**src/rtl/mc_pkg.sv**
```systemverilog
// Shared types and encodings for the multicycle control sequencer.
// Opcode/funct values follow the MIPS subset the datapath implements.
package mc_pkg;

  typedef enum logic [2:0] {
    StFetch,
    StDecode,
    StExec,
    StMem,
    StWb,
    StSyscall,
    StHalt
  } state_e;

  localparam logic [5:0] OpRtype = 6'h00;
  localparam logic [5:0] OpJ     = 6'h02;
  localparam logic [5:0] OpBeq   = 6'h04;
  localparam logic [5:0] OpAddi  = 6'h08;
  localparam logic [5:0] OpLw    = 6'h23;
  localparam logic [5:0] OpSw    = 6'h2B;

  localparam logic [5:0] FnSyscall = 6'h0C;
  localparam logic [5:0] FnAdd     = 6'h20;
  localparam logic [5:0] FnSub     = 6'h22;
  localparam logic [5:0] FnAnd     = 6'h24;
  localparam logic [5:0] FnOr      = 6'h25;
  localparam logic [5:0] FnSlt     = 6'h2A;

  localparam logic [2:0] AluAnd = 3'b000;
  localparam logic [2:0] AluOr  = 3'b001;
  localparam logic [2:0] AluAdd = 3'b010;
  localparam logic [2:0] AluSub = 3'b110;
  localparam logic [2:0] AluSlt = 3'b111;

  localparam logic [1:0] PcSeq    = 2'b00;
  localparam logic [1:0] PcBranch = 2'b01;
  localparam logic [1:0] PcJump   = 2'b10;

endpackage

```
**src/rtl/alu_decode.sv**
```systemverilog
// Combinational opcode/funct to ALU operation decode.
// valid is low for any opcode or R-type funct the core does not implement.
module alu_decode
  import mc_pkg::*;
(
  input  logic [5:0] opcode,
  input  logic [5:0] funct,
  output logic [2:0] aluop,
  output logic       valid
);

  always_comb begin
    aluop = AluAdd;
    valid = 1'b1;
    case (opcode)
      OpRtype: begin
        case (funct)
          FnAdd:   aluop = AluAdd;
          FnSub:   aluop = AluSub;
          FnAnd:   aluop = AluAnd;
          FnOr:    aluop = AluOr;
          FnSlt:   aluop = AluSlt;
          default: valid = 1'b0;
        endcase
      end
      OpLw, OpSw, OpAddi: aluop = AluAdd;
      OpBeq:              aluop = AluSub;
      OpJ:                aluop = AluAdd;
      default:            valid = 1'b0;
    endcase
  end

endmodule

```
**src/rtl/multicycle_control.sv**
```systemverilog
// Five-step multicycle sequencer: drives datapath enables per state, stalls on the
// syscall handshake, halts on zero/illegal instructions and keeps statistics counters.
module multicycle_control
  import mc_pkg::*;
(
  input  logic        clk,
  input  logic        reset_n,
  input  logic [31:0] instr,
  input  logic        alu_zero,
  input  logic        sys_done,
  output logic        ir_write,
  output logic        pc_write,
  output logic [1:0]  pc_src,
  output logic        reg_write,
  output logic        reg_dest,
  output logic        alu_src,
  output logic        mem_to_reg,
  output logic        mem_read,
  output logic        mem_write,
  output logic [2:0]  aluop,
  output logic        sys_req,
  output logic        halted,
  output logic        illegal,
  output logic [31:0] cycle_count,
  output logic [31:0] instr_retired
);

  state_e      state_q, state_d;
  logic [5:0]  opcode_q, funct_q;
  logic        illegal_q, illegal_d;
  logic [31:0] cycle_q, retired_q;

  logic [5:0]  dec_opcode, dec_funct;
  logic [2:0]  dec_aluop;
  logic        dec_valid;

  // Decode the live instruction in DECODE, the latched one everywhere else.
  assign dec_opcode = (state_q == StDecode) ? instr[31:26] : opcode_q;
  assign dec_funct  = (state_q == StDecode) ? instr[5:0]   : funct_q;

  alu_decode u_alu_decode (
    .opcode (dec_opcode),
    .funct  (dec_funct),
    .aluop  (dec_aluop),
    .valid  (dec_valid)
  );

  always_comb begin
    state_d   = state_q;
    illegal_d = illegal_q;
    case (state_q)
      StFetch: state_d = StDecode;
      StDecode: begin
        if (instr == 32'd0) begin
          state_d = StHalt;
        end else if (instr[31:26] == OpRtype && instr[5:0] == FnSyscall) begin
          state_d = StSyscall;
        end else if (!dec_valid) begin
          state_d   = StHalt;
          illegal_d = 1'b1;
        end else begin
          state_d = StExec;
        end
      end
      StExec: begin
        case (opcode_q)
          OpLw, OpSw:      state_d = StMem;
          OpRtype, OpAddi: state_d = StWb;
          default:         state_d = StFetch;
        endcase
      end
      StMem:     state_d = (opcode_q == OpLw) ? StWb : StFetch;
      StWb:      state_d = StFetch;
      StSyscall: if (sys_done) state_d = StFetch;
      StHalt:    state_d = StHalt;
      default:   state_d = StFetch;
    endcase
  end

  always_ff @(posedge clk or negedge reset_n) begin
    if (!reset_n) begin
      state_q   <= StFetch;
      opcode_q  <= 6'd0;
      funct_q   <= 6'd0;
      illegal_q <= 1'b0;
      cycle_q   <= 32'd0;
      retired_q <= 32'd0;
    end else begin
      state_q   <= state_d;
      illegal_q <= illegal_d;
      cycle_q   <= cycle_q + 32'd1;
      if (state_q == StDecode) begin
        opcode_q <= instr[31:26];
        funct_q  <= instr[5:0];
      end
      if (state_d == StFetch && state_q != StFetch) begin
        retired_q <= retired_q + 32'd1;
      end
    end
  end

  // Outputs are gated by reset_n so strobes drop without waiting for a clock edge.
  always_comb begin
    ir_write   = 1'b0;
    pc_write   = 1'b0;
    pc_src     = PcSeq;
    reg_write  = 1'b0;
    reg_dest   = 1'b0;
    alu_src    = 1'b0;
    mem_to_reg = 1'b0;
    mem_read   = 1'b0;
    mem_write  = 1'b0;
    aluop      = AluAdd;
    sys_req    = 1'b0;
    if (reset_n) begin
      case (state_q)
        StFetch: begin
          ir_write = 1'b1;
          pc_write = 1'b1;
        end
        StExec: begin
          case (opcode_q)
            OpRtype:            aluop   = dec_aluop;
            OpLw, OpSw, OpAddi: alu_src = 1'b1;
            OpBeq: begin
              aluop    = AluSub;
              pc_write = alu_zero;
              pc_src   = PcBranch;
            end
            OpJ: begin
              pc_write = 1'b1;
              pc_src   = PcJump;
            end
            default: ;
          endcase
        end
        StMem: begin
          if (opcode_q == OpLw) mem_read = 1'b1;
          else                  mem_write = 1'b1;
        end
        StWb: begin
          reg_write  = 1'b1;
          reg_dest   = (opcode_q == OpRtype);
          mem_to_reg = (opcode_q == OpLw);
        end
        StSyscall: sys_req = 1'b1;
        default: ;
      endcase
    end
  end

  assign halted        = (state_q == StHalt);
  assign illegal       = illegal_q;
  assign cycle_count   = cycle_q;
  assign instr_retired = retired_q;

endmodule
```
**config.mk**
```make
export PLATFORM = asap7
export DESIGN_NAME = multicycle_control
export DESIGN_NICKNAME = d
export VERILOG_FILES = /design/src/rtl/mc_pkg.sv /design/src/rtl/alu_decode.sv /design/src/rtl/multicycle_control.sv
export SDC_FILE = /design/constraint.sdc
export NUM_CORES = 1
export LEC_CHECK = 0
export ABC_AREA = 1
export BUFFER_PORTS_ARGS = -buffer_cell BUFx2_ASAP7_75t_R
export CAP_MARGIN = 20
export CORE_MARGIN = 2
export CORE_UTILIZATION = 57
export CORNER = WC
export DETAILED_ROUTE_END_ITERATION = 8
export PLACE_DENSITY = 0.83
export SLEW_MARGIN = 5
export SYNTH_ARGS = -nofsm -noshare
export SYNTH_HDL_FRONTEND = slang
export SYNTH_SLANG_ARGS = --single-unit
export TNS_END_PERCENT = 10
```
**constraint.sdc**
```tcl
# times in ps, capacitances in fF
create_clock -name clk -period 630 [get_ports clk]
set_input_delay 94.5 -clock clk [delete_from_list [all_inputs] [get_ports clk]]
set_output_delay 94.5 -clock clk [all_outputs]
set_load 5 [all_outputs]
```
==> summary.txt <==
Flow run
  – Max Cap Viol: 0

Critical path
  – Setup slack, reg-to-reg: -3 ps
  – Crit path max fanout: 7
  – Crit Path Class: reg -> out
  – Crit path to: aluop[2]
  – Worst R2R Start: state_q[2]$_DFF_PN0_
  – Critical Path Start: state_q[2]$_DFF_PN0_
  – Worst r2r dst: instr_retired[4]$_DFFE_PN0P_
  – Crit path required time: approximately 540 ps
  – Worst-case reg-to-reg path depth: 15
  – Crit path launch type: register
  – Endpoint type of the worst setup path: output pin
  – Data arrival time of the critical path: about 550 ps

Timing
  – Slew @ Worst Pin: around 190 ps
  – RSZ-0062 raised after global routing: yes
  – Skew final: 6.51 ps
  – Minimum clock period: 646 ps
  – Worst relative slew slack: 0.408
  – Final worst slack: -16.2 ps
  – Slew Limit Fails: 0
  – Finish-stage setup viols: 11
  – Max Freq: ~1.5 GHz
  – Period utilisation layout: 1.03
  – Final Hold Viols: 0

Pwr
  – Clock network power share: 0.151
  – PD cells: approximately 5200 mW/mm2
  – Pleak: 1160 nW
  – P_int: ~250 uW
  – Sequential Power Share: 0.230
  – Combinational power share: 0.619
  – Switching part of the total: 0.498
  – Switch Pwr: between 200 and 300 uW
  – Peak VDD IR: 2840 uV

Routing
  – Wire per inst: ~1.9 um
  – Drt drc: 0
  – Drt pass-1 iters: 3
  – Initial DRC Count: 134
  – DRT antenna net count: 0
  – Via/cell ratio: roughly 6.4
  – Routed vias: around 6000
  – Routed WL: 1.69 mm

GRT
  – Total grt overflow: 0
  – Largest net degree at the start of global routing: approximately 70
  – Vias in the first global route: 5429
  – First-pass GRT wire length: between 2 and 3 mm
  – Total Routing Usage GR: 0.0827

Synthesis
  – Mapped cell area: slightly below 80 um2
  – Asr flop ratio synth: 1.00
  – Top cell type's share of synthesized area: 0.387
  – Yosys reg bits: 80
  – Syn_area_per_cell: between 0.1 and 0.15 um2
  – Most common cell in the netlist: INVx1
  – Seq/Total Area, Yosys: 0.387
  – Dominant register cell in the synthesized netlist: DFFASRHQNx1
  – Ranking of synthesized cells by area: DFFASRHQNx1, NOR2x1, AND2x2, AOI21x1, NOR2x2
  – Mapped Cells: approximately 590
  – Cell variety after synth: 33
  – Most common library cells after synthesis: INVx1, DFFASRHQNx1, NOR2x1
  – Dominant cell type by area after synthesis: DFFASRHQNx1
  – Ys Warns: 1

Clocking
  – Clk sink count: 80
  – Worst-skew pair later-pin latency: roughly 96 ps
  – Clock root cell: BUFx4
  – Clock buffer depth: 2
  – H-tree depth: 3
  – TritonCTS clock tree: done
  – Clock slew seen by the registers of the worst setup and hold paths: approximately 38 ps
  – Total CTS buffers: 9

Status
  – Status: complete, but fails checks
  – Violated checks: negative setup slack

Place
  – Post-Place Cells: between 800 and 900
  – PortBufs: approximately 120
  – Dpl hpwl: 1.28 mm
  – Gp weighted congestion: 0.573

Finish
  – # nets final: 862
  – Finished Layout Cells: approximately 920
  – Finished Core Util: 0.735
  – Area growth, synth to finish: 23.9%
  – # diodes: 0
  – Fill cell count: between 600 and 700
  – Fraction of layout cells with a size suffix above 1: 0.380

Floorplan
  – Die height: around 16 um
  – Die Area: 247 um2
  – Core region area: between 100 and 150 um2
  – Num rows: 42
  – Ports: roughly 120
  – Chip width: 15.7 um
  – Initial Util: 0.593

Hold path
  – Hold Crit Class: in -> async
## layout make-up
type                            count  area, um2  area share
Multi-Input combinational cell    381       41.0       0.422
Inverter                          113       5.13      0.0528
Timing Repair Buffer              161       12.8       0.132
Clock buffer                       11       1.30      0.0134
Tap cell                           84       2.45      0.0252
Tie cell                           80       3.50      0.0360
Clock inverter                      5      0.656     0.00675
Sequential cell                    80       30.3       0.312
## worst min-delay path by stage
stage | to | slack, ps
floorplan | cycle_count[0]$_DFF_PN0_ | 66
global placement | cycle_count[0]$_DFF_PN0_ | 88
detailed placement | cycle_count[0]$_DFF_PN0_ | 89
CTS | cycle_count[7]$_DFF_PN0_ | 0.5
global route | opcode_q[2]$_DFF_PN0_ | 25
finish | funct_q[2]$_DFF_PN0_ | 30
## through the flow
step           setup TNS [ps]  area [um2]  power (mW)  worst slack [ps]  hold WS (ps)
2_1_floorplan               0        81.9       0.364              74.8          66.3
3_3_place_gp                0        91.3       0.371              12.7          87.7
3_5_place_dp                0        91.3       0.376              1.63          88.7
4_1_cts                 -52.0        96.4       0.496             -16.5         0.500
5_1_grt                  -604        97.2       0.528             -37.7          25.0
6_report                -54.2        97.2       0.508             -16.2          30.0
## cells by family (layout without fill, tap and decap cells)
| group | Yosys count | in the layout | synth area share |
|---|---|---|---|
| buffers and inverters | 129 | 290 | 0.0926 |
| and+or+nand+nor | 267 | 267 | 0.339 |
| other | 1 | 80 | 0.000558 |
| AOI/OAI and AO/OA | 90 | 90 | 0.132 |
| DFF | 80 | 80 | 0.387 |
| xor gates and xnor gates | 24 | 24 | 0.0491 |
## registers in the layout, indices dropped and copies added, names as in the netlist
| register | cells |
|---|---|
| state_q | 3 |
| illegal | 1 |
| funct_q | 6 |
| cycle_count | 32 |
| opcode_q | 6 |
| instr_retired | 32 |
## repair_timing
action	4_1_cts	5_1_grt
endpoints found under the setup margin	11	35
cloned	1	0
hold buffers	0	1
pin swaps	14	8
setup buffers	32	7
endpoints found under the hold margin	0	12
gates resized for setup	17	8
## layout by cell type, fill, tap and decap left out, types with 3 or more instances in the layout
cell type / synthesis / final
BUFx2: 3 / 137
AND4x1: 5 / 5
INVx1: 102 / 101
NOR2x2: 31 / 32
AND2x2: 58 / 57
BUFx3: 0 / 13
DFFASRHQNx1: 80 / 80
NOR2x1: 64 / 63
AND4x2: 3 / 3
NAND2x2: 3 / 3
OAI21x1: 38 / 38
NOR3x1: 3 / 3
AO21x1: 6 / 6
AOI21x1: 39 / 39
XOR2x2: 24 / 24
OR4x1: 7 / 7
BUFx6f: 9 / 5
TIEHIx1: 1 / 80
BUFx4: 0 / 10
INVx4: 0 / 3
NAND2x1: 30 / 30
OA21x2: 3 / 3
NAND3x1: 9 / 9
INVx2: 10 / 11
AND3x1: 47 / 46
## worst max-delay path: stages (launching register included)
cell,delay (ps)
DFFASRHQNx1,104
BUFx3,42
NAND2x2,37
BUFx12f,41
OAI21x1,17
OAI21x1,22
NOR2x2,37
BUFx6f,36
AO32x1,44
AO21x1,35
BUFx3,36
## power groups by stage
stage / Combinational, mW / Sequential, mW / Clock [mW]
after global placement: 0.251 / 0.120 / 0
after detailed placement: 0.255 / 0.121 / 0
after floorplan: 0.246 / 0.119 / 0
after global routing: 0.329 / 0.118 / 0.0812
after CTS: 0.302 / 0.117 / 0.0773
final: 0.315 / 0.117 / 0.0767
## per-layer routing
| layer | track usage | wire length (um) | part of all wire | up-vias |
|---|---|---|---|---|
| M7 | 0.00139 | 3 | 0.0018 | - |
| M6 | 0.000249 | 0 | 0 | 2 |
| M5 | 0.0317 | 91 | 0.054 | 2 |
| M4 | 0.0350 | 188 | 0.11 | 93 |
| M3 | 0.172 | 839 | 0.50 | 356 |
| M2 | 0.164 | 570 | 0.34 | 3153 |
| M1 | - | - | - | 2234 |
(Power assumes the default switching activity.)
